This design was run with modified .lib files in place of the original ASAP7 PDK's. Gate delays, capacitances and power were changed (see the excerpt below), so these are not the results of the original ASAP7. The PDK's .lef, .gds and wire RC files are unchanged.

[config.mk]
export PLATFORM = asap7
export DESIGN_NAME = ysyx_22041207_if_prefetch
export DESIGN_NICKNAME = d
export VERILOG_FILES = /design/src/rtl/ysyx_22041207_if_prefetch.sv
export SDC_FILE = /design/constraint.sdc
export NUM_CORES = 1
export LEC_CHECK = 0
export ABC_CLOCK_PERIOD_IN_PS = 345
export CAP_MARGIN = 40
export CORE_ASPECT_RATIO = 0.5
export CORE_MARGIN = 1.5
export CORE_UTILIZATION = 55
export CORNER = TC
export CTS_CLUSTER_DIAMETER = 30
export DETAILED_ROUTE_END_ITERATION = 12
export DONT_BUFFER_PORTS = 1
export PLACE_DENSITY_LB_ADDON = 0.05
export SETUP_SLACK_MARGIN = 10.0
export SLEW_MARGIN = 0
export SYNTH_ARGS = -nofsm -noshare
export SYNTH_HDL_FRONTEND = slang
export SYNTH_SLANG_ARGS = --single-unit
export TC_NLDM_LIB_FILES = /design/modified/asap7sc7p5t_AO_RVT_TT_nldm_211120.lib /design/modified/asap7sc7p5t_INVBUF_RVT_TT_nldm_220122.lib /design/modified/asap7sc7p5t_OA_RVT_TT_nldm_211120.lib /design/modified/asap7sc7p5t_SIMPLE_RVT_TT_nldm_211120.lib /design/modified/asap7sc7p5t_SEQ_RVT_TT_nldm_220123.lib
[constraint.sdc]
# times in ps, capacitances in fF
create_clock -name clk -period 345 [get_ports clk]
set_input_delay 17.25 -clock clk [delete_from_list [all_inputs] [get_ports clk]]
set_output_delay 17.25 -clock clk [all_outputs]
set_load 5 [all_outputs]
[src/rtl/ysyx_22041207_if_prefetch.sv]
// Instruction prefetch stage: several fetch reads in flight, an instruction queue
// toward decode, and a flush that discards stale responses after a redirect or trap.
module ysyx_22041207_if_prefetch #(
    parameter logic [63:0] RESET_PC        = 64'h8000_0000,
    parameter int          FIFO_DEPTH      = 4,
    parameter int          MAX_OUTSTANDING = 2
) (
    input  logic        clk,
    input  logic        rst,
    input  logic        redirect_valid,
    input  logic [63:0] redirect_pc,
    input  logic        trap_valid,
    input  logic [63:0] trap_vec,
    output logic        out_valid,
    input  logic        out_ready,
    output logic [31:0] inst_o,
    output logic [63:0] pc_o,
    output logic        rx_r_valid_i,
    input  logic        rx_r_ready_o,
    output logic [63:0] rx_r_addr_i,
    output logic [7:0]  rx_r_size_i,
    input  logic        rx_data_valid,
    output logic        rx_data_ready,
    input  logic [63:0] rx_data_read_o
);
    localparam int FW = $clog2(FIFO_DEPTH);
    localparam int CW = $clog2(FIFO_DEPTH + 1);
    localparam int OW = $clog2(MAX_OUTSTANDING + 1);
    localparam int IW = (MAX_OUTSTANDING > 1) ? $clog2(MAX_OUTSTANDING) : 1;
    localparam int SW = CW + OW;

    logic [63:0]   fetch_pc;
    logic          pend_stale;
    logic [63:0]   fifo_pc   [FIFO_DEPTH];
    logic [31:0]   fifo_inst [FIFO_DEPTH];
    logic [FW-1:0] rd_ptr, wr_ptr;
    logic [CW-1:0] fifo_count;
    logic [63:0]   inf_addr  [MAX_OUTSTANDING];
    logic [IW-1:0] inf_rd, inf_wr;
    logic [OW-1:0] live, drop;

    logic          addr_hs, data_hs, flush, keep, push, pop, hold_req, req_n;
    logic [63:0]   target, fetch_pc_n, head_addr;
    logic [31:0]   word;
    logic [OW-1:0] live_n, drop_n;
    logic [CW-1:0] count_n;
    logic [SW-1:0] fill_n, out_n;

    function automatic logic [IW-1:0] inf_next(input logic [IW-1:0] p);
        return (p == IW'(MAX_OUTSTANDING - 1)) ? '0 : p + IW'(1);
    endfunction

    assign rx_r_size_i   = 8'b0000_1111;
    assign rx_data_ready = (live != '0) || (drop != '0);
    assign out_valid     = fifo_count != '0;
    assign inst_o        = out_valid ? fifo_inst[rd_ptr] : '0;
    assign pc_o          = out_valid ? fifo_pc[rd_ptr] : '0;

    assign addr_hs   = rx_r_valid_i && rx_r_ready_o;
    assign data_hs   = rx_data_valid && rx_data_ready;
    assign flush     = redirect_valid || trap_valid;
    assign target    = redirect_valid ? redirect_pc : trap_vec;
    assign head_addr = inf_addr[inf_rd];
    assign word      = head_addr[2] ? rx_data_read_o[63:32] : rx_data_read_o[31:0];
    assign keep      = data_hs && (drop == '0);
    assign push      = keep && !flush;
    assign pop       = out_valid && out_ready && !flush;
    assign hold_req  = rx_r_valid_i && !rx_r_ready_o;

    // Next-state counters; the issue decision uses them so a raised request
    // always has credit in the cycle it is visible.
    always_comb begin
        live_n     = live;
        drop_n     = drop;
        count_n    = fifo_count;
        fetch_pc_n = fetch_pc;
        if (flush) begin
            drop_n     = live + drop + OW'(addr_hs) - OW'(data_hs);
            live_n     = '0;
            count_n    = '0;
            fetch_pc_n = target;
        end else begin
            // A request raised before a redirect completes at its old address
            // and must neither count as live nor advance fetch_pc.
            if (addr_hs && !pend_stale) begin
                live_n     = live_n + OW'(1);
                fetch_pc_n = fetch_pc + 64'd4;
            end
            if (addr_hs && pend_stale)     drop_n = drop_n + OW'(1);
            if (data_hs && drop != '0)     drop_n = drop_n - OW'(1);
            if (keep)                      live_n = live_n - OW'(1);
            count_n = fifo_count + CW'(push) - CW'(pop);
        end
        fill_n = SW'(count_n) + SW'(live_n);
        out_n  = SW'(live_n) + SW'(drop_n);
        req_n  = hold_req || ((fill_n < SW'(FIFO_DEPTH)) && (out_n < SW'(MAX_OUTSTANDING)));
    end

    always_ff @(posedge clk) begin
        if (rst) begin
            fetch_pc     <= RESET_PC;
            pend_stale   <= 1'b0;
            rx_r_valid_i <= 1'b0;
            rx_r_addr_i  <= '0;
            rd_ptr       <= '0;
            wr_ptr       <= '0;
            fifo_count   <= '0;
            inf_rd       <= '0;
            inf_wr       <= '0;
            live         <= '0;
            drop         <= '0;
        end else begin
            fetch_pc     <= fetch_pc_n;
            live         <= live_n;
            drop         <= drop_n;
            fifo_count   <= count_n;
            rx_r_valid_i <= req_n;
            rx_r_addr_i  <= hold_req ? rx_r_addr_i : fetch_pc_n;
            pend_stale   <= hold_req && (pend_stale || flush);
            if (addr_hs) inf_wr <= inf_next(inf_wr);
            if (data_hs) inf_rd <= inf_next(inf_rd);
            if (flush) begin
                rd_ptr <= '0;
                wr_ptr <= '0;
            end else begin
                if (push) wr_ptr <= wr_ptr + FW'(1);
                if (pop)  rd_ptr <= rd_ptr + FW'(1);
            end
        end
    end

    // Storage needs no reset: empty entries are masked on the outputs.
    always_ff @(posedge clk) begin
        if (!rst && addr_hs) inf_addr[inf_wr] <= rx_r_addr_i;
        if (!rst && push) begin
            fifo_pc[wr_ptr]   <= head_addr;
            fifo_inst[wr_ptr] <= word;
        end
    end
endmodule
[asap7_excerpts/config.mk]
# Some lines of asap7/config.mk
# A value set with ?= is a default, which the design's own settings replace.
export DONT_USE_CELLS          = *x1p*_ASAP7* *xp*_ASAP7*
export DONT_USE_CELLS          += SDF* ICG*
export IO_PLACER_H             ?= M4
export IO_PLACER_V             ?= M5
export MIN_ROUTING_LAYER       ?= M2
export MIN_CLK_ROUTING_LAYER   ?= M4
export MAX_ROUTING_LAYER       ?= M7
[asap7_excerpts/tech.lef]
# Some lines of asap7/lef/asap7_tech_1x_201209.lef
LAYER M2
  TYPE ROUTING ;
  DIRECTION HORIZONTAL ;
  WIDTH 0.018 ;
  PITCH 0.045 0.036 ;
END M2
LAYER M3
  TYPE ROUTING ;
  DIRECTION VERTICAL ;
  PITCH 0.036 ;
  WIDTH 0.018 ;
END M3
LAYER M4
  TYPE ROUTING ;
  DIRECTION HORIZONTAL ;
  PITCH 0.048 ;
  WIDTH 0.024 ;
END M4
LAYER M5
  TYPE ROUTING ;
  DIRECTION VERTICAL ;
  PITCH 0.048 ;
  WIDTH 0.024 ;
END M5
LAYER M6
  TYPE ROUTING ;
  DIRECTION HORIZONTAL ;
  PITCH 0.064 ;
  WIDTH 0.032 ;
END M6
LAYER M7
  TYPE ROUTING ;
  DIRECTION VERTICAL ;
  PITCH 0.064 ;
  WIDTH 0.032 ;
  TYPE ROUTING ;
  DIRECTION VERTICAL ;
END M7
# Some lines of asap7/lef/asap7sc7p5t_28_R_1x_220121a.lef
SITE asap7sc7p5t
  CLASS CORE ;
  SIZE 0.054 BY 0.270 ;
END asap7sc7p5t
[asap7_excerpts/setRC.tcl]
# Some lines of asap7/setRC.tcl
# kohm/um and fF/um, for estimates until the routed wires are extracted.
set_layer_rc -layer M2 -resistance 4.62311E-02 -capacitance 1.84542E-01
set_layer_rc -layer M3 -resistance 3.63251E-02 -capacitance 1.53955E-01
set_layer_rc -layer M4 -resistance 2.03083E-02 -capacitance 1.89434E-01
set_layer_rc -layer M5 -resistance 1.93005E-02 -capacitance 1.71593E-01
set_layer_rc -layer M6 -resistance 1.18619E-02 -capacitance 1.76146E-01
set_layer_rc -layer M7 -resistance 1.25311E-02 -capacitance 1.47030E-01
set_wire_rc -signal -resistance 3.23151E-02 -capacitance 1.73323E-01
set_wire_rc -clock -resistance 5.13971E-02 -capacitance 1.44549E-01
[asap7_excerpts/modified/cells.lib]
/* Modified .lib (not the original ASAP7 values) */
/* An excerpt, not the whole library; the values are the modified ones that the flow read. Cells:
   for some kinds of gate, the type with the most total area after synthesis of the first run. It
   also covers part of the worst setup path after synthesis of the first run. Delay tables are given
   for some arcs of that path, cut to the rows and columns near its slews and loads. Where several
   tables fit an arc's edges, the slowest sets its delay; tables that set no delay on this path are
   left out. The other tables are samples, cut to their first index points. All files have the units
   and conditions of the first. Other cells, attributes and tables are omitted. */
/* /design/modified/asap7sc7p5t_AO_RVT_TT_nldm_211120.lib (modified) */
library (asap7sc7p5t_AO_RVT_TT_nldm_211120) {
  delay_model : table_lookup;
  capacitive_load_unit (1,ff);
  leakage_power_unit : "1pW";
  time_unit : "1ps";
  voltage_unit : "1V";
  input_threshold_pct_fall : 50;
  input_threshold_pct_rise : 50;
  nom_voltage : 0.7;
  output_threshold_pct_fall : 50;
  output_threshold_pct_rise : 50;
  slew_lower_threshold_pct_fall : 10;
  slew_lower_threshold_pct_rise : 10;
  slew_upper_threshold_pct_fall : 90;
  slew_upper_threshold_pct_rise : 90;
  lu_table_template (delay_template_7x7_x1) {
    variable_1 : input_net_transition;
    variable_2 : total_output_net_capacitance;
  }
  cell (AO21x1_ASAP7_75t_R) {
    area : 0.08748;
    leakage_power () {
      value : 76.4398;
    }
    pin (Y) {
      direction : output;
      function : "(A1 * A2) + (B)";
      max_capacitance : 46.08;
      timing () {
        related_pin : "A1";
        timing_sense : positive_unate;
        timing_type : combinational;
        cell_rise (delay_template_7x7_x1) {
          index_1 ("5, 10");
          index_2 ("0.72, 1.44, 2.88");
          values ( \
            "10.602, 12.6828, 16.464", \
            "11.3064, 13.3863, 17.164" \
          );
        }
      }
    }
    pin (A1) {
      direction : input;
      capacitance : 0.533784;
    }
    pin (A2) {
      direction : input;
      capacitance : 0.547219;
    }
    pin (B) {
      direction : input;
      capacitance : 0.547908;
    }
  }
}
/* /design/modified/asap7sc7p5t_INVBUF_RVT_TT_nldm_220122.lib (modified) */
library (asap7sc7p5t_INVBUF_RVT_TT_nldm_211120) {
  lu_table_template (delay_template_7x7_x1) {
    variable_1 : input_net_transition;
    variable_2 : total_output_net_capacitance;
  }
  cell (BUFx2_ASAP7_75t_R) {
    area : 0.0729;
    leakage_power () {
      value : 69.5773;
    }
    pin (Y) {
      direction : output;
      function : "A";
      max_capacitance : 92.16;
      timing () {
        related_pin : "A";
        timing_sense : positive_unate;
        timing_type : combinational;
        cell_rise (delay_template_7x7_x1) {
          index_1 ("5, 10, 20");
          index_2 ("1.44, 2.88, 5.76");
          values ( \
            "11.1404, 13.3216, 17.252", \
            "12.3098, 14.4451, 18.4476", \
            "14.435, 16.5847, 20.4978" \
          );
        }
      }
    }
    pin (A) {
      direction : input;
      capacitance : 0.769362;
    }
  }
  cell (INVx1_ASAP7_75t_R) {
    area : 0.04374;
    leakage_power () {
      value : 19.9519;
    }
    pin (Y) {
      direction : output;
      function : "!A";
      max_capacitance : 46.08;
      timing () {
        related_pin : "A";
        timing_sense : negative_unate;
        timing_type : combinational;
        cell_rise (delay_template_7x7_x1) {
          index_1 ("5, 10, 20");
          index_2 ("0.72, 1.44");
          values ( \
            "5.73293, 8.16824", \
            "7.22047, 9.6412", \
            "9.62236, 12.6729" \
          );
        }
      }
    }
    pin (A) {
      direction : input;
      capacitance : 0.638526;
    }
  }
}
/* /design/modified/asap7sc7p5t_OA_RVT_TT_nldm_211120.lib (modified) */
library (asap7sc7p5t_OA_RVT_TT_nldm_211120) {
  lu_table_template (delay_template_7x7_x1) {
    variable_1 : input_net_transition;
    variable_2 : total_output_net_capacitance;
  }
  power_lut_template (power_template_7x7_x1) {
    variable_1 : input_transition_time;
    variable_2 : total_output_net_capacitance;
  }
  cell (OA21x2_ASAP7_75t_R) {
    area : 0.10206;
    leakage_power () {
      value : 135.145;
    }
    pin (Y) {
      direction : output;
      function : "(A1 * B) + (A2 * B)";
      max_capacitance : 92.16;
      internal_power () {
        related_pin : "B";
        when : "(!A1 * A2)";
        rise_power (power_template_7x7_x1) {
          index_1 ("5, 10");
          index_2 ("1.44, 2.88");
          values ( \
            "0.139022, 0.14574", \
            "0.136058, 0.142574" \
          );
        }
      }
    }
    pin (A1) {
      direction : input;
      capacitance : 0.709996;
    }
    pin (A2) {
      direction : input;
      capacitance : 0.74866;
    }
    pin (B) {
      direction : input;
      capacitance : 0.732997;
    }
  }
  cell (OA22x2_ASAP7_75t_R) {
    area : 0.1458;
    pin (Y) {
      direction : output;
      function : "(A1 * B1) + (A1 * B2) + (A2 * B1) + (A2 * B2)";
      max_capacitance : 92.16;
      timing () {
        related_pin : "A2";
        timing_sense : positive_unate;
        timing_type : combinational;
        when : "(!A1 * B1 * !B2)";
        cell_rise (delay_template_7x7_x1) {
          index_1 ("10, 20");
          index_2 ("1.44, 2.88");
          values ( \
            "15.7385, 18.2185", \
            "17.8291, 20.3092" \
          );
        }
      }
    }
    pin (A1) {
      direction : input;
      capacitance : 0.700461;
    }
    pin (A2) {
      direction : input;
      capacitance : 0.749905;
    }
    pin (B1) {
      direction : input;
      capacitance : 0.640195;
    }
    pin (B2) {
      direction : input;
      capacitance : 0.709964;
    }
  }
}
/* /design/modified/asap7sc7p5t_SIMPLE_RVT_TT_nldm_211120.lib (modified) */
library (asap7sc7p5t_SIMPLE_RVT_TT_nldm_211120) {
  lu_table_template (delay_template_7x7_x1) {
    variable_1 : input_net_transition;
    variable_2 : total_output_net_capacitance;
  }
  power_lut_template (power_template_7x7_x1) {
    variable_1 : input_transition_time;
    variable_2 : total_output_net_capacitance;
  }
  cell (AND2x2_ASAP7_75t_R) {
    area : 0.08748;
    leakage_power () {
      value : 95.863;
    }
    pin (Y) {
      direction : output;
      function : "(A * B)";
      max_capacitance : 92.16;
    }
    pin (A) {
      direction : input;
      capacitance : 0.45916;
    }
    pin (B) {
      direction : input;
      capacitance : 0.500006;
    }
  }
  cell (AND3x1_ASAP7_75t_R) {
    area : 0.08748;
    pin (Y) {
      direction : output;
      function : "(A * B * C)";
      max_capacitance : 46.08;
      timing () {
        related_pin : "B";
        timing_sense : positive_unate;
        timing_type : combinational;
        cell_fall (delay_template_7x7_x1) {
          index_1 ("20, 40");
          index_2 ("1.44, 2.88");
          values ( \
            "17.9508, 21.8668", \
            "22.1163, 26.1207" \
          );
        }
      }
    }
    pin (A) {
      direction : input;
      capacitance : 0.560267;
    }
    pin (B) {
      direction : input;
      capacitance : 0.525364;
    }
    pin (C) {
      direction : input;
      capacitance : 0.524675;
    }
  }
  cell (FAx1_ASAP7_75t_R) {
    area : 0.20412;
    leakage_power () {
      value : 106.094;
    }
    pin (CON) {
      direction : output;
      function : "(!A * !B) + (!A * !CI) + (!B * !CI)";
      max_capacitance : 46.08;
      timing () {
        related_pin : "CI";
        timing_sense : negative_unate;
        timing_type : combinational;
        when : "(!A * B)";
        cell_rise (delay_template_7x7_x1) {
          index_1 ("10, 20");
          index_2 ("0.72, 1.44");
          values ( \
            "12.2441, 15.7853", \
            "14.0851, 17.6795" \
          );
        }
      }
    }
    pin (SN) {
      direction : output;
      function : "(A * B * !CI) + (A * !B * CI) + (!A * B * CI) + (!A * !B * !CI)";
      max_capacitance : 46.08;
    }
    pin (A) {
      direction : input;
      capacitance : 1.8635;
    }
    pin (B) {
      direction : input;
      capacitance : 2.03664;
    }
    pin (CI) {
      direction : input;
      capacitance : 1.52435;
    }
  }
  cell (NAND2x1_ASAP7_75t_R) {
    area : 0.08748;
    leakage_power () {
      value : 41.9683;
    }
    pin (Y) {
      direction : output;
      function : "(!A) + (!B)";
      max_capacitance : 46.08;
      timing () {
        related_pin : "B";
        timing_sense : negative_unate;
        timing_type : combinational;
        cell_rise (delay_template_7x7_x1) {
          index_1 ("5, 10, 20");
          index_2 ("2.88, 5.76, 11.52");
          values ( \
            "10.9268, 18.1597, 32.5067", \
            "11.9966, 19.2731, 33.6368", \
            "14.2704, 21.5148, 35.9647" \
          );
        }
      }
      internal_power () {
        related_pin : "B";
        rise_power (power_template_7x7_x1) {
          index_1 ("5, 10");
          index_2 ("0.72, 1.44");
          values ( \
            "0.104703, 0.108868", \
            "0.100584, 0.103847" \
          );
        }
      }
    }
    pin (A) {
      direction : input;
      capacitance : 1.32685;
    }
    pin (B) {
      direction : input;
      capacitance : 1.32704;
    }
  }
  cell (NOR2x1_ASAP7_75t_R) {
    area : 0.08748;
    leakage_power () {
      value : 36.9283;
    }
    pin (Y) {
      direction : output;
      function : "(!A * !B)";
      max_capacitance : 46.08;
      timing () {
        related_pin : "A";
        timing_sense : negative_unate;
        timing_type : combinational;
        cell_rise (delay_template_7x7_x1) {
          index_1 ("5, 10");
          index_2 ("0.72, 1.44");
          values ( \
            "5.22283, 6.80169", \
            "6.06898, 7.66029" \
          );
        }
      }
    }
    pin (A) {
      direction : input;
      capacitance : 0.971319;
    }
    pin (B) {
      direction : input;
      capacitance : 0.986665;
    }
  }
  cell (OR3x1_ASAP7_75t_R) {
    area : 0.08748;
    leakage_power () {
      value : 85.9443;
    }
    pin (Y) {
      direction : output;
      function : "(A) + (B) + (C)";
      max_capacitance : 46.08;
      timing () {
        related_pin : "C";
        timing_sense : positive_unate;
        timing_type : combinational;
        cell_fall (delay_template_7x7_x1) {
          index_1 ("10, 20, 40");
          index_2 ("1.44, 2.88, 5.76");
          values ( \
            "20.9093, 24.7174, 31.2854", \
            "22.2428, 26.0351, 32.6246", \
            "24.6257, 28.4443, 35.0152" \
          );
        }
      }
    }
    pin (A) {
      direction : input;
      capacitance : 0.727556;
    }
    pin (B) {
      direction : input;
      capacitance : 0.680266;
    }
    pin (C) {
      direction : input;
      capacitance : 0.680618;
    }
  }
  cell (TIEHIx1_ASAP7_75t_R) {
    area : 0.04374;
    leakage_power () {
      value : 0.63132;
    }
    pin (H) {
      direction : output;
      function : "1";
    }
  }
  cell (XNOR2x2_ASAP7_75t_R) {
    area : 0.16038;
    leakage_power () {
      value : 104.076;
    }
    pin (Y) {
      direction : output;
      function : "(A * B) + (!A * !B)";
      max_capacitance : 92.16;
      timing () {
        related_pin : "A";
        timing_sense : negative_unate;
        timing_type : combinational;
        when : "!B";
        cell_fall (delay_template_7x7_x1) {
          index_1 ("20, 40, 80");
          index_2 ("1.44, 2.88");
          values ( \
            "30.0606, 32.8808", \
            "33.6962, 36.5202", \
            "38.7857, 41.599" \
          );
        }
      }
    }
    pin (A) {
      direction : input;
      capacitance : 0.972655;
    }
    pin (B) {
      direction : input;
      capacitance : 0.940348;
    }
  }
}
/* /design/modified/asap7sc7p5t_SEQ_RVT_TT_nldm_220123.lib (modified) */
library (asap7sc7p5t_SEQ_RVT_TT_nldm_220123) {
  lu_table_template (delay_template_7x7) {
    variable_1 : input_net_transition;
    variable_2 : total_output_net_capacitance;
  }
  power_lut_template (passive_power_template_7x1) {
    variable_1 : input_transition_time;
  }
  cell (DFFHQNx1_ASAP7_75t_R) {
    area : 0.2916;
    leakage_power () {
      value : 89.5974;
    }
    pin (QN) {
      direction : output;
      function : "IQN";
      max_capacitance : 46.08;
      timing () {
        related_pin : "CLK";
        timing_sense : non_unate;
        timing_type : rising_edge;
        cell_fall (delay_template_7x7) {
          index_1 ("5, 10, 20");
          index_2 ("2.88, 5.76, 11.52");
          values ( \
            "31.8302, 38.5404, 49.6815", \
            "32.7689, 39.4793, 50.6176", \
            "34.5353, 41.2474, 52.3896" \
          );
        }
      }
    }
    pin (CLK) {
      direction : input;
      capacitance : 0.631399;
      internal_power () {
        when : "(!D * !QN)";
        fall_power (passive_power_template_7x1) {
          index_1 ("5, 10, 20");
          values ( \
            "0.372994, 0.370763, 0.366929" \
          );
        }
      }
    }
    pin (D) {
      direction : input;
      capacitance : 0.743233;
    }
    ff (IQN,IQNN) {
      clocked_on : "CLK";
      next_state : "!D";
    }
  }
}
# results with the modified .lib
; ---- Yosys cells after proc, flatten, opt, wreduce, memory -nomap -nowiden
; Memories as Yosys holds them, arrays and structs flattened. A register that Yosys moved wholly into a read port is not among the register bits.
; Index checks and enable logic that the tools add are counted.
[totals]
reg_bits = 143
ram_bits = 512
in_bits = 199
out_inout_bits = 171
word_cells = 86
mem_count = 3
[classes]
n_addsub = 16
order_cmp = 2
muxes = 27
reduce_logical = 27
[memory_table]
columns = name, words, word_bits, rd, rd_ports_with_merged_regs, wr, line_no
row1 = fifo_pc, 4, 64, 1, 1, 1, 34  ; logic [63:0] fifo_pc [FIFO_DEPTH];
row2 = fifo_inst, 4, 32, 1, 1, 1, 35  ; logic [31:0] fifo_inst [FIFO_DEPTH];
row3 = inf_addr, 2, 64, 1, 1, 1, 38  ; logic [63:0] inf_addr [MAX_OUTSTANDING];
[ops]
columns = operator, n
row1 = $mux 64, 4
row2 = $add 64x3->64 const B, 1
row3 = $mux 32, 2
row4 = $mux 2, 12
row5 = $logic_and 1x1->1, 14
row6 = $add 2x1->2 const B, 4
row7 = $mux 1, 8
row8 = $add 3x2->4, 1
row9 = $logic_not 1->1, 4
row10 = $logic_or 1x1->1, 4
row11 = $lt 4x3->1 const B, 1
row12 = $reduce_bool 2->1, 2
row13 = $sub 2x1->2 const B, 2
row14 = $add 2x2->3, 1
row15 = $add 3x1->3, 1
row16 = $lt 3x2->1 const B, 1
row17 = $mux 3, 1
row18 = $reduce_bool 3->1, 1
row19 = $sub 3x1->3, 1
row20 = $add 1x1->1 const B, 2
row21 = $add 2x1->2, 1
row22 = $add 2x2->2, 1
row23 = $logic_not 2->1, 1
row24 = $reduce_or 2->1, 1
row25 = $sub 2x1->2, 1

; ---- Depth between registers and ports, before layout
; Gate-level depths: netlist of the first run.
[depth]
depth_word = 12
ltp_mapped = 11
depth_no_buf = 10

; ---- Worst setup path before layout of the first run
; Ideal clock, no wire load.
[synth_path]
path_kind = register -> register
start = reg drop[0]
end = reg rx_r_valid_i
setup_ps = 7.3
arrival_time_ps = 244.0
required_ps = 337.7
setup_slack_ps = 93.7
stages_incl_launch_ff = 11
path_cell_list = DFFHQNx1 > AND3x1 > NAND2x1 > XNOR2x2 > OR3x1 > FAx1 > XNOR2x2 > XNOR2x2 > OA21x2 > AND3x1 > OA22x2
[synth_between]
elab_chain_len = 12
[synth_rtl]
columns = item, line_no
row1 = from (decl), 40  ; logic [OW-1:0] live, drop;
row2 = from (signal assigned), 115  ; drop <= drop_n;
row3 = $reduce_bool 2->1, "54, 90"
row4 = $logic_or 1x1->1, 54  ; assign rx_data_ready = (live != '0) || (drop != '0);
row5 = $logic_and 1x1->1, 60  ; assign data_hs = rx_data_valid && rx_data_ready;
row6 = $logic_and 1x1->1, 65  ; assign keep = data_hs && (drop == '0);
row7 = $logic_and 1x1->1, 66  ; assign push = keep && !flush;
row8 = $add 3x1->3, 92  ; count_n = fifo_count + CW'(push) - CW'(pop);
row9 = $sub 3x1->3, 92
row10 = $mux 3, 77  ; if (flush) begin
row11 = $add 3x2->4, 94  ; fill_n = SW'(count_n) + SW'(live_n);
row12 = $lt 4x3->1, 96  ; req_n = hold_req || ((fill_n < SW'(FIFO_DEPTH)) && (out_n < SW'(MAX_OUTSTANDING)));
row13 = $logic_and 1x1->1 (*), 96
row14 = $logic_or 1x1->1 (*), 96
row15 = to (signal assigned), 117  ; rx_r_valid_i <= req_n;
row16 = to (decl), 18  ; output logic rx_r_valid_i,
; Every way passes the cells marked *; elsewhere a longest branch is shown, timed or not. The select of a mux whose other input is x is not followed.
; A chain may end at the register's enable or synchronous reset.

; ---- Worst setup path after layout of the first run
[layout_path]
start = reg drop[0]
end = mem fifo_inst[3][0]
[layout_between]
elab_chain_len = 8
[layout_rtl]
columns = item, line_no
row1 = $reduce_bool 2->1, 54
row2 = $logic_or 1x1->1, 54
row3 = $logic_and 1x1->1, 60
row4 = $logic_and 1x1->1 (*), 65
row5 = $logic_and 1x1->1 (*), 66
row6 = $logic_and 1x1->1 (*), 135  ; if (!rst && push) begin
row7 = $mux 1 (*), 135
row8 = $mux 1 (not written as such) (*), 137  ; fifo_inst[wr_ptr] <= word;
row9 = to (decl), 35
; Every way passes the cells marked *; elsewhere a longest branch is shown, timed or not.

; ---- Use of the excerpt's cells after synthesis of the first run
[synth_cells_by_type]
columns = lib_cell, n, area_um2
row1 = DFFHQNx1, 658, 191.873
row2 = NAND2x1, 472, 41.291
row3 = OA21x2, 399, 40.722
row4 = AO21x1, 327, 28.606
row5 = AND2x2, 278, 24.319
row6 = BUFx2, 272, 19.829
row7 = NOR2x1, 164, 14.347
row8 = INVx1, 301, 13.166
row9 = OA22x2, 41, 5.978
row10 = OR3x1, 65, 5.686
row11 = XNOR2x2, 32, 5.132
row12 = AND3x1, 32, 2.799
row13 = FAx1, 2, 0.408
row14 = TIEHIx1, 1, 0.044
row15 = other types (27), 533, 65.216
row16 = total, 3577, 459.416

; ---- Slew, load and delay along the worst setup path after synthesis of the first run
; Ideal clock, no wire load.
[synth_launch]
path_kind = register -> register
launch_clock_arrival_ps = 0.0
[synth_path_arcs]
columns = lib_cell, pins, edges, in_slew_ps, output_load_fF, cell_delay_ps, out_arrival_ps
row1 = DFFHQNx1, CLK -> QN, rise -> fall, 0.0, 4.42, 34.5, 34.5
row2 = AND3x1, B -> Y, fall -> fall, 24.1, 2.40, 21.4, 55.9
row3 = NAND2x1, B -> Y, fall -> rise, 15.3, 5.61, 20.1, 76.0
row4 = XNOR2x2, A -> Y, rise -> fall, 35.2, 2.28, 34.5, 110.5
row5 = OR3x1, C -> Y, fall -> fall, 11.6, 1.52, 21.4, 131.8
row6 = FAx1, CI -> CON, fall -> rise, 11.2, 0.94, 13.6, 145.4
row7 = XNOR2x2, B -> Y, rise -> fall, 23.3, 0.84, 29.1, 174.5
row8 = XNOR2x2, B -> Y, fall -> rise, 7.8, 1.41, 22.6, 197.2
row9 = OA21x2, A2 -> Y, rise -> rise, 9.7, 0.52, 13.3, 210.4
row10 = AND3x1, C -> Y, rise -> rise, 5.8, 0.75, 18.9, 229.3
row11 = OA22x2, A2 -> Y, rise -> rise, 10.5, 0.74, 14.6, 244.0
[synth_path_end]
arrival_time_ps = 244.0
required_ps = 337.7
setup_slack_ps = 93.7

# results with the modified .lib
==> metrics list, run 1 <==
- The most used flip-flop cell after synthesis is DFFHQNx1_ASAP7_75t_R.
* Synthesized area: 459 um^2
- Max Clock Skew: 15.9 ps
- Area occupied by registers: 192 um^2
* Clock Pin Slew Worst Setup and Hold Paths: 36 ps
- Most repeated cell in the gate-level netlist after synthesis: DFFHQNx1_ASAP7_75t_R
- STA classifies the critical path endpoint as a register.
* Setup violations, final: 0
- Of the post-synthesis cell area, the dominant cell type holds between 40% and 50%.
- For the worst setup path, the data required time is 408 ps.
- Fill count: 4270
- The floorplan step defined a die boundary enclosing approximately 1000 um^2.
- Setup repair after global routing left no endpoint under its margin.
* Post-synthesis async set-or-reset flop share: 0%
- Once the floorplan was initialized, standard cells occupied 55.6% of the core.
- For this run, the total global-route usage over all layers was measured as 12.7%.
- Hold path cells: 5
* Detailed-routing iteration count for the pre-antenna-repair pass: 4
- Count of mapped cells out of synthesis: 3577
- P per Cell Area: 10400 nW/um^2
- Post-placement worst setup slack: around 75 ps
* Worst-skew pair later-pin latency: 80 ps
- VDD IR-drop max: 5.70 mV
* Total of max-cap violations: 0
- H-tree levels: 1
* Number of DRC violations after detailed routing: 0
- The floorplan has 75 rows.
- In this run the horizontal extent of the chip is 43.9 um.
- M2 wire length: 4510 um
- Number of nets in the layout: 4256
- CTS tree: done
- The repair_antennas step left the layout with diodes totalling 0.
- #FFs+latches synth: 658
* Type of the setup path with the least slack: register to register
* Total core area: slightly above 800 um^2
- The number of global-route vias before repair was 29700.
- Count of final max-slew check failures: 0
- The run finished, with violations left.
- Sequential fraction of the synthesis area: a little over two fifths
* Standby leakage power: 270 nW
- Overall overflow remaining after global route: 0
* Amount of wire on M4 after detailed routing: between 1000 and 1500 um
- Final hold analysis gives a worst-case slack of -3.27 ps.
- After the first detailed-routing iteration, the DRC count stood at 756.
- Last weighted congestion value of the routability-driven placer: 0.595
- The final reports fail on negative hold slack.
- Sorting the synthesized cells by how often they occur yields 658 x DFFHQNx1_ASAP7_75t_R, 472 x NAND2x1_ASAP7_75t_R, 399 x OA21x2_ASAP7_75t_R.
- Cell taking the most area after synthesis: DFFHQNx1_ASAP7_75t_R
- Sum of negative setup slack: 0 ps
- Hold violation total from the final report: 1
* Wire length of the first global-routing pass: approximately 17000 um
* Clock buffers created by TritonCTS: 27
* Synth top area cells: DFFHQNx1_ASAP7_75t_R 42%, NAND2x1_ASAP7_75t_R 9.0%, OA21x2_ASAP7_75t_R 8.9%, AO21x1_ASAP7_75t_R 6.2%, OA211x2_ASAP7_75t_R 5.6%
* Die height: 23.4 um
- Once detail routing completed, the nets flagged for antenna violations numbered 0.
- For the pin with the worst max-slew slack, the measured transition is 293 ps.
* Mean area per synthesized cell: 0.128 um^2
- CTS saw between 600 and 700 sinks.
- Subtracting the final worst setup slack from the clock period gives 319 ps.
* Max Buffers Root-to-Sink: 3
- At the worst endpoint, the arrival time is about 380 ps.
* Clk root buf: BUFx8_ASAP7_75t_R
- Port-buffer cells: 0
- Max frequency: 3130 MHz
* Total wire length: 11300 um
- Cells with a size suffix above 1 make up roughly 45% of the layout.
- The area growth from synthesis to layout is 11.3%.
* DP Wirelength: 7120 um
* Post-detailed-route wirelength per cell: 2.66 um
- Entering global routing, the biggest net connects 100 pins.
- Number of placed I/O pins: 370
- M3 routed WL: between 5000 and 6000 um
* Type of the most critical hold path: input port to register
- For this block, the via count after detailed routing is 34100.
- Measured against its own limit, the worst slew margin works out to 8.57%.
- Post-route setup slack: 25.8 ps
- Multi-input combinational cell area: 234 um^2
- Portion of the clock cycle consumed by the worst path in the final layout: approximately 93%
- The worst setup path is launched from a register.
- Cells on worst reg2reg path: 7
- In this run the worst path has a maximum fanout of 56.
* Yosys synthesis warning count: 1
- After synthesis, the netlist uses 41 different library cells.
- Detail-routed via count per cell: 7.99
logic make-up (layout without fill, tap and decap cells):
kind of cell / after synthesis / after routing / share of synthesized area, %
buffers and inverters: 576 / 1068 / 7.25
AND/OR/NAND/NOR: 1134 / 1134 / 22.1
other: 2 / 8 / 0.0190
AO/OA/AOI/OAI: 1147 / 1147 / 26.8
flip-flops: 658 / 658 / 41.8
adder cells (fa/ha/maj): 2 / 2 / 0.0889
XOR/XNOR: 58 / 58 / 2.03
cell usage in the layout (no fill, tap or decap), types with 32 or more instances in the layout:
master,instances
BUFx2_ASAP7_75t_R,664
XNOR2x2_ASAP7_75t_R,32
AND2x2_ASAP7_75t_R,278
AND3x1_ASAP7_75t_R,32
NAND2x1_ASAP7_75t_R,472
AO21x1_ASAP7_75t_R,327
OR3x1_ASAP7_75t_R,65
AOI21x1_ASAP7_75t_R,73
OA21x2_ASAP7_75t_R,399
INVx1_ASAP7_75t_R,299
DFFHQNx1_ASAP7_75t_R,656
NOR2x1_ASAP7_75t_R,164
OA22x2_ASAP7_75t_R,41
OA211x2_ASAP7_75t_R,220
OR4x1_ASAP7_75t_R,51
path summary, 6_finish.rpt:
path	startpoint	slack, ps	to
max	drop[0]$_SDFF_PP0_	26	fifo_inst[3][0]$_DFFE_PP_
min	rst	-3	inf_addr[0][33]$_DFFE_PP_
max reg2reg	drop[0]$_SDFF_PP0_	26	fifo_inst[3][0]$_DFFE_PP_
min reg2reg	rx_r_addr_i[9]$_SDFFE_PP0N_	29	rx_r_addr_i[9]$_SDFFE_PP0N_
area by class of cell:
| type | count | area share [%] |
|---|---|---|
| Multi-Input combinational cell | 2341 | 45.8 |
| Sequential cell | 658 | 37.5 |
| Clock buffer | 27 | 1.61 |
| Tie cell | 8 | 0.0684 |
| Timing Repair Buffer | 718 | 10.8 |
| Tap cell | 188 | 1.07 |
| Clock inverter | 22 | 0.568 |
| Inverter | 301 | 2.59 |
metrics by stage:
step	instances	instance area, um^2	util, %	power, mW	hold WS [ps]
2_1_floorplan	3583	460	-	3.56	23.0
3_3_place_gp	3549	451	54.6	3.79	19.7
3_5_place_dp	3550	452	54.6	3.80	19.9
4_1_cts	4261	511	61.8	5.34	0.0821
5_1_grt	4263	511	61.8	5.52	0.201
6_report	4263	511	61.8	5.34	-3.27
where the power goes:
group | total, mW | leakage, nW | switching (mW) | internal (mW)
Sequential | 2.17 | 56.5 | 0.306 | 1.86
Combinational | 1.84 | 206 | 1.09 | 0.751
Clock | 1.33 | 7.72 | 0.988 | 0.339
Total | 5.34 | 270 | 2.39 | 2.95
routing by layer:
metal / GRT usage [%] / vias up
M1: - / 12900
M2: 31.8 / 18600
M3: 24.9 / 2130
M4: 3.01 / 381
M5: 2.41 / 4
M6: 0 / 0
M7: 0 / -
registers in the layout (all words and copies together) (netlist names), 2 cells and up, named ones only:
| name | cells |
|---|---|
| drop | 2 |
| fetch_pc | 64 |
| fifo_count | 3 |
| fifo_inst | 128 |
| fifo_pc | 256 |
| inf_addr | 128 |
| live | 2 |
| rd_ptr | 2 |
| rx_r_addr_i | 64 |
| wr_ptr | 2 |
what timing repair did:
| item | 4_1_cts | 5_1_grt |
|---|---|---|
| hold buffers | 662 | 2 |
| setup buffers | 0 | 0 |
| resized for setup | 0 | 0 |
| hold endpoints to repair | 273 | 5 |
critical path, cell delays in order (launching register included):
cell	delay (ps)
DFFHQNx1_ASAP7_75t_R	40
AND3x1_ASAP7_75t_R	32
NAND2x1_ASAP7_75t_R	19
OR4x1_ASAP7_75t_R	42
BUFx6f_ASAP7_75t_R	20
NAND2x1_ASAP7_75t_R	29
OA21x2_ASAP7_75t_R	18
BUFx2_ASAP7_75t_R	12
Note: power is estimated with default switching activity, not from simulation.
==> run 2, diff against run 1 <==
- CELL_PAD_IN_SITES_DETAIL_PLACEMENT: not set -> 0
- CELL_PAD_IN_SITES_GLOBAL_PLACEMENT: not set -> 1
- CORE_UTILIZATION: 55 -> 52
- CTS_BUF_LIST: not set -> BUFx4_ASAP7_75t_R BUFx8_ASAP7_75t_R
# results with the modified .lib
==> metrics list, run 2 (synthesized netlist as in run 1, its figures left out) <==
- Result of the run: completed (was finished, violations left)
- Total number of vias: 33100 (was 34100)
- Worst-skew pair later-pin latency: 68 ps (was 80 ps)
- M3 routed WL: 5000 um (was 5200 um)
- The overall die width was 45.0 um (was 43.9 um).
* Least-Margin Pin Slew: 202 ps (was 293 ps)
- Type of the most critical hold path: input port to register (unchanged)
* Number of DRC markers in iteration 0: 636 (was 756)
- Wire length of the first global-routing pass: 16700 um (was 16800 um)
- The number of filler instances in the final layout came to 4587 (was 4270).
- Count of antenna-violating nets left after detailed routing: 0 (unchanged)
- The estimated wirelength of the detail-placed design was 7180 um (was 7120 um).
* Hold violation total from the final report: 0 (was 1)
- The final count of pins violating max slew came to 0 (unchanged).
* Worst hold start: trap_vec[61] (was rst)
- M2 wire length: 4780 um (was 4510 um)
- The area growth from synthesis to layout came to 9.10% (was 11.3%).
- Port-buffer cells: 0 (unchanged)
* CTS tree: done (unchanged)
* Die height: 24.0 um (was 23.4 um)
* CP startpoint: fetch_pc[9]$_SDFF_PP0_ (was drop[0]$_SDFF_PP0_)
- Worst Path Arrival: 352 ps (was 382 ps)
* Worst hold slack across all endpoints: 6.57 ps (was -3.27 ps)
- Post_cts resized: 0 (unchanged)
* Clock Pin Slew Worst Setup and Hold Paths: 15 ps (was 36 ps)
- Floorplan die area: 1080 um^2 (was 1030 um^2)
- The placeable core region came to 873 um^2 (was 827 um^2).
- Last weighted congestion value of the routability-driven placer: 0.578 (was 0.595)
* Commonest non-fill, non-tap cell in the layout: DFFHQNx1_ASAP7_75t_R (was BUFx2_ASAP7_75t_R)
- The summed negative setup slack over all endpoints was 0 ps (unchanged).
- The total congestion overflow is 0 (unchanged).
- The final setup skew is 8.13 ps (was 15.9 ps).
* Total wire length: 11300 um (about the same)
- Effective utilization at floorplan: 52.6% (was 55.6%)
- The root buffer selected by CTS is BUFx8_ASAP7_75t_R (unchanged).
- The number of buffers between clock root and the deepest sink was 3 (unchanged).
- The first-pass iteration count of the detailed router is 4 (unchanged).
- H-tree levels: 2 (was 1)
* Time the worst path needs with I/O delays and setup: 292 ps (was 319 ps)
* Busiest grt layer: M2 (unchanged)
- The number of diodes added for antenna fixing is 0 (unchanged).
* RSZ-0062 raised after global routing: no (unchanged)
- P per Cell Area: 10600 nW/um^2 (was 10400 nW/um^2)
- The required time reported for the critical path endpoint came to 405 ps (was 408 ps).
- The M3 global-route usage came to 22.6% (was 24.9%).
- Largest registers: fifo_pc x256, fifo_inst x128, inf_addr x128 (unchanged).
* Commonest cells after routing, fill and taps aside: 656 x DFFHQNx1_ASAP7_75t_R, 497 x BUFx2_ASAP7_75t_R, 472 x NAND2x1_ASAP7_75t_R, 399 x OA21x2_ASAP7_75t_R, 327 x AO21x1_ASAP7_75t_R (was 664 x BUFx2_ASAP7_75t_R, 656 x DFFHQNx1_ASAP7_75t_R, 472 x NAND2x1_ASAP7_75t_R, 399 x OA21x2_ASAP7_75t_R, 327 x AO21x1_ASAP7_75t_R)
* Worst setup SP type: register (unchanged)
- Top reg by flops: fifo_pc (unchanged)
- Vias in the first global route: 28800 (was 29700)
- Number of placed I/O pins: 370 (unchanged)
- The routed length on M4 is 1100 um (was 1230 um).
* Portion of the clock cycle consumed by the worst path in the final layout: 84.7% (was 92.5%)
- The maximum fanout along the worst path was 13 (was 56).
- Number of nets in the layout: 4124 (was 4256)
- The number of placement rows came to 77 (was 75).
* Number of DRC violations after detailed routing: 0 (unchanged)
- Setup violations, final: 0 (unchanged)
* Max frequency: 3420 MHz (was 3130 MHz)
- The fraction of M2 tracks used by global routing came to 30.7% (was 31.8%).
* Standby leakage power: 264 nW (was 270 nW)
* Detail-routed via count per cell: 7.95 (was 7.99)
- The peak supply drop was 4.75 mV (was 5.70 mV).
- The kind of capture point of the worst setup path was a register (unchanged).
- Number of clock sinks seen by CTS: 658 (unchanged)
* Share of layout cells above drive strength 1: 42.6% (was 44.7%)
- Largest net degree at the start of global routing: 100 (unchanged)
- Rel. slew slack: 36.8% (was 8.57%)
- Type of the setup path with the least slack: register to register (unchanged)
* Global Route Usage Sum: 12.0% (was 12.7%)
- Worst reg2reg startpoint: fetch_pc[9]$_SDFF_PP0_ (was drop[0]$_SDFF_PP0_)
- The M4 track utilization from global routing came to 3.03% (was 3.01%).
- Clock buffers created by TritonCTS: 59 (was 27)
- The detail-routed net length per standard cell came to 2.71 um (was 2.66 um).
- The flip-flop count of the largest register, all copies and words added came to 256 (unchanged).
* Total of max-cap violations: 0 (unchanged)
==> run 2: cell count changes in the layout (fill, tap and decap cells not counted), moves of 6 or more <==
| cell | delta |
|---|---|
| BUFx2_ASAP7_75t_R | -167 |
| BUFx8_ASAP7_75t_R | +58 |
| BUFx16f_ASAP7_75t_R | -24 |
| INVx1_ASAP7_75t_R | +24 |
| INVx2_ASAP7_75t_R | +13 |
| INVx5_ASAP7_75t_R | -8 |
| BUFx3_ASAP7_75t_R | +6 |
==> run 2: final timing paths <==
path | to | slack (ps) | depth (start not counted)
max | rx_r_addr_i[38]$_SDFFE_PP0N_ | 53 | 8
min | rx_r_addr_i[61]$_SDFFE_PP0N_ | 7 | 5
min reg2reg | rx_r_addr_i[9]$_SDFFE_PP0N_ | 28 | 1
max reg2reg | rx_r_addr_i[38]$_SDFFE_PP0N_ | 53 | 8
==> run 2: where the power goes <==
part	leakage, nW	total, mW	internal (mW)	switching, mW
logic	199	1.78	0.713	1.07
registers	56.5	2.18	1.87	0.306
clock network	8.14	1.35	0.388	0.962
==> run 2: through the flow <==
| stage | util (%) | setup WS [ps] | instance area (um^2) | instances | power (mW) |
|---|---|---|---|---|---|
| floorplan | - | 93.7 | 460 | 3583 | 3.56 |
| global placement | 51.7 | 78.6 | 451 | 3556 | 3.80 |
| detailed placement | 51.7 | 77.4 | 452 | 3558 | 3.82 |
| CTS | 57.4 | 57.9 | 501 | 4162 | 5.32 |
| global route | 57.4 | 43.1 | 501 | 4162 | 5.51 |
| finish | 57.4 | 52.7 | 501 | 4162 | 5.31 |
==> run 2: cell type report <==
type                       count  area [um^2]  area share (%)
multi-input combinational   2341          234            46.7
sequential                   658          192            38.3
timing repair buffer         554         42.9            8.56
inverter                     301         13.2            2.64
clock buffer                  61         10.7            2.13
tap                          193         5.63            1.12
clock inverter                46         2.38           0.474
tie                            8        0.350          0.0698
==> run 2: routing by layer <==
metal	vias up	share of wire, %
M1	12700	-
M2	18200	42
M3	1839	44
M4	369	9.8
M5	0	3.4
M6	0	0
M7	-	0
==> run 2: worst max-delay path, stage by stage (launching register included) <==
cell                  delay, ps
DFFHQNx1_ASAP7_75t_R         37
OR4x1_ASAP7_75t_R            43
OR4x1_ASAP7_75t_R            37
OR4x1_ASAP7_75t_R            57
BUFx3_ASAP7_75t_R            30
OR3x1_ASAP7_75t_R            21
AND2x2_ASAP7_75t_R           15
AO222x2_ASAP7_75t_R          24
BUFx2_ASAP7_75t_R            12
==> run 2: timing repair <==
action,in CTS,in global routing
setup buffers,0,0
endpoints found under the hold margin,273,0
hold buffers,497,0
==> run 3, diff against run 2 <==
- ABC_CLOCK_PERIOD_IN_PS: 345 -> 280
- clock period: 345 -> 280 ps (I/O delays scaled with it)
# results with the modified .lib
==> metrics list, run 3 (synthesized netlist as in run 1, its figures left out) <==
- The count of routing violations after the opening detailed-route iteration was 597 (was 636).
* M2 wire length: 4750 um (was 4780 um)
- The total global-route track usage is 12.1% (was 12.0%).
- Number of standard-cell rows in the floorplan: 77 (unchanged)
- Worst-skew pair later-pin latency: 67 ps (was 68 ps)
- The placeable core region was 873 um^2 (unchanged).
- Standby leakage power: 273 nW (was 264 nW)
* Max Buffers Root-to-Sink: 3 (unchanged)
* Layout Utilization: 58.5% (was 57.4%)
- Setup violations, final: 0 (unchanged)
- CP max stage delay: 36 ps (was 57 ps)
- The worst relative slew slack was 52.3% (was 36.8%).
* Worst Path Arrival: 324 ps (was 352 ps)
- Largest registers: fifo_pc x256, fifo_inst x128, inf_addr x128 (unchanged)
* Critical Path, Cell by Cell: OR4x2 > BUFx3 > OR4x1 > OR5x1 > XNOR2x2 > AO221x1 > BUFx2 > BUFx2 > BUFx2 > OAI22x1 > BUFx2 (was OR4x1 > OR4x1 > OR4x1 > BUFx3 > OR3x1 > AND2x2 > AO222x2 > BUFx2)
- Post-detailed-placement cell area: 455 um^2 (was 452 um^2)
- The required time reported for the critical path endpoint came to 338 ps (was 405 ps).
* Share of layout cells above drive strength 1: 44.1% (was 42.6%)
* Number of nets in the layout: 4233 (was 4124)
- Max reg flops: 256 (unchanged)
- The post-CTS clock slew at the launch and capture registers of the worst setup and hold paths is 14 ps (was 15 ps).
- The routed length on M4 came to 1130 um (was 1100 um).
- The pre-CTS setup slack was 29.5 ps (was 77.4 ps).
- The initial cell density of the core was 52.6% (unchanged).
- The total congestion overflow is 0 (unchanged).
- Post-route standard cell area excluding fillers: 511 um^2 (was 501 um^2)
* H-tree levels: 2 (unchanged)
- The summed negative setup slack over all endpoints came to 0 ps (unchanged).
- The root buffer selected by CTS is BUFx8_ASAP7_75t_R (unchanged).
- Least-Margin Pin Slew: 153 ps (was 202 ps)
- The mean number of vias per cell was 7.89 (was 7.95).
* Commonest cells after routing, fill and taps aside: 656 x DFFHQNx1_ASAP7_75t_R, 573 x BUFx2_ASAP7_75t_R, 472 x NAND2x1_ASAP7_75t_R, 399 x OA21x2_ASAP7_75t_R (was 656 x DFFHQNx1_ASAP7_75t_R, 497 x BUFx2_ASAP7_75t_R, 472 x NAND2x1_ASAP7_75t_R, 399 x OA21x2_ASAP7_75t_R, 327 x AO21x1_ASAP7_75t_R)
* Time the worst path needs with I/O delays and setup: 266 ps (was 292 ps)
- M3 routed WL: 5020 um (was 5000 um)
- Last weighted congestion value of the routability-driven placer: 0.582 (was 0.578)
- Total number of vias: 33700 (was 33100)
- The detail-routed net length per standard cell came to 2.66 um (was 2.71 um).
- Detailed-routing iteration count for the pre-antenna-repair pass: 4 (unchanged)
- CTS tree: done (unchanged)
- Count of antenna-violating nets left after detailed routing: 0 (unchanged)
- The I/O pin count is 370 (unchanged).
- Vias in the first global route: 29800 (was 28800)
- Die height: 24.0 um (unchanged)
* P per Cell Area: 12900 nW/um^2 (was 10600 nW/um^2)
* Port-buffer cells: 0 (unchanged)
- The area growth from synthesis to layout came to 11.3% (was 9.10%).
- The type of the most critical hold path is input port to register (unchanged).
- Type of the setup path with the least slack: register to register (unchanged)
- The slack of the worst reg-to-reg path is 14 ps (was 53 ps).
- The post-layout worst setup margin was 13.9 ps (was 52.7 ps).
- The number of buffers inserted during clock tree synthesis came to 60 (was 59).
- The maximum number of pins on one net before global-route repair was 97 (was 100).
- Commonest non-fill, non-tap cell in the layout: DFFHQNx1_ASAP7_75t_R (unchanged)
- RSZ-0062 raised after global routing: no (unchanged).
- The detailed-route DRC error count was 0 (unchanged).
- The startpoint class of the critical path is a register (unchanged).
- Result of the run: completed (unchanged)
- VDD IR-drop max: 5.64 mV (was 4.75 mV)
- The share of the cycle needed by the critical path after routing is 95.1% (was 84.7%).
- Hold violation total from the final report: 0 (unchanged)
- The most flop-heavy register was fifo_pc (unchanged).
* Slowest cell on the critical path: OR4x2_ASAP7_75t_R (was OR4x1_ASAP7_75t_R)
* Max Clock Skew: 7.09 ps (was 8.13 ps)
- Number of diodes added for antenna fixing: 0 (unchanged)
* Wire length of the first global-routing pass: 16900 um (was 16700 um)
- Total wire length: 11400 um (was 11300 um)
* X dimension of the die: 45.0 um (unchanged)
* Count of final max-slew check failures: 0 (unchanged)
- The worst hold slack after final layout was 5.90 ps (was 6.57 ps).
* Total of max-cap violations: 0 (unchanged)
- Max frequency: 3760 MHz (was 3420 MHz)
- The estimated wirelength of the detail-placed design is 7350 um (was 7180 um).
- The clock sink total is 658 (unchanged).
* Biggest fanout along the worst timing path: 5 (was 13)
- Cell mode on critical path: BUFx2_ASAP7_75t_R (was OR4x1_ASAP7_75t_R)
- Kind of end point of the critical path: register (unchanged)
* Floorplan die area: 1080 um^2 (unchanged)
==> run 3: cell count changes in the layout (fill, tap and decap cells not counted), sizes merged <==
cell / before / now
BUF: 615 / 723
INV: 347 / 348
==> run 3: final cells by class <==
cell class | count | area [um^2]
clock inverters | 47 | 2.39
tie cells | 8 | 0.350
well taps | 193 | 5.63
clock buffers | 61 | 10.7
multi-input cells | 2341 | 234
fillers | 4626 | 362
repair buffers | 662 | 52.8
inverters | 301 | 13.2
flip-flops and latches | 658 | 192
==> run 3: where the power goes <==
group | switching (mW) | internal, mW
sequential | 0.379 | 2.31
combinational | 1.33 | 0.905
clock | 1.19 | 0.479
total | 2.90 | 3.69
==> run 3: path summary, 6_finish.rpt <==
| path | startpoint | endpoint | cells past startpoint |
|---|---|---|---|
| setup / recovery | fetch_pc[10]$_SDFF_PP0_ | rx_r_addr_i[28]$_SDFFE_PP0N_ | 11 |
| hold / removal | trap_vec[51] | rx_r_addr_i[51]$_SDFFE_PP0N_ | 5 |
| setup reg to reg | fetch_pc[10]$_SDFF_PP0_ | rx_r_addr_i[28]$_SDFFE_PP0N_ | 11 |
| hold reg to reg | rx_r_addr_i[20]$_SDFFE_PP0N_ | rx_r_addr_i[20]$_SDFFE_PP0N_ | 2 |
==> run 3: repair_timing <==
action / CTS / global route
setup endpoints to repair: 0 / 27
hold buffers: 573 / 0
resized for setup: 0 / 2
setup buffers: 0 / 5
hold endpoints to repair: 272 / 0
==> run 3: per-layer routing <==
metal  track usage, %  vias up
M6                  0        0
M3               22.8     1931
M7                  0        -
M1                  -    12900
M2               30.6    18400
M5               2.84        2
M4               3.06      407
==> run 3: per-stage QoR <==
stage	power, mW	std cells
6_report	6.59	4271
3_3_place_gp	4.69	3583
3_5_place_dp	4.70	3584
2_1_floorplan	4.38	3583
4_1_cts	6.60	4265
5_1_grt	6.84	4271
==> run 3: critical path: cells and delay by family, from the launching register on <==
family                 cells  cell delay [ps]
AND/OR/NAND/NOR            3              102
flip-flops                 1               35
AO/OA/AOI/OAI              2               27
buffers and inverters      5               69
XOR/XNOR                   1               21
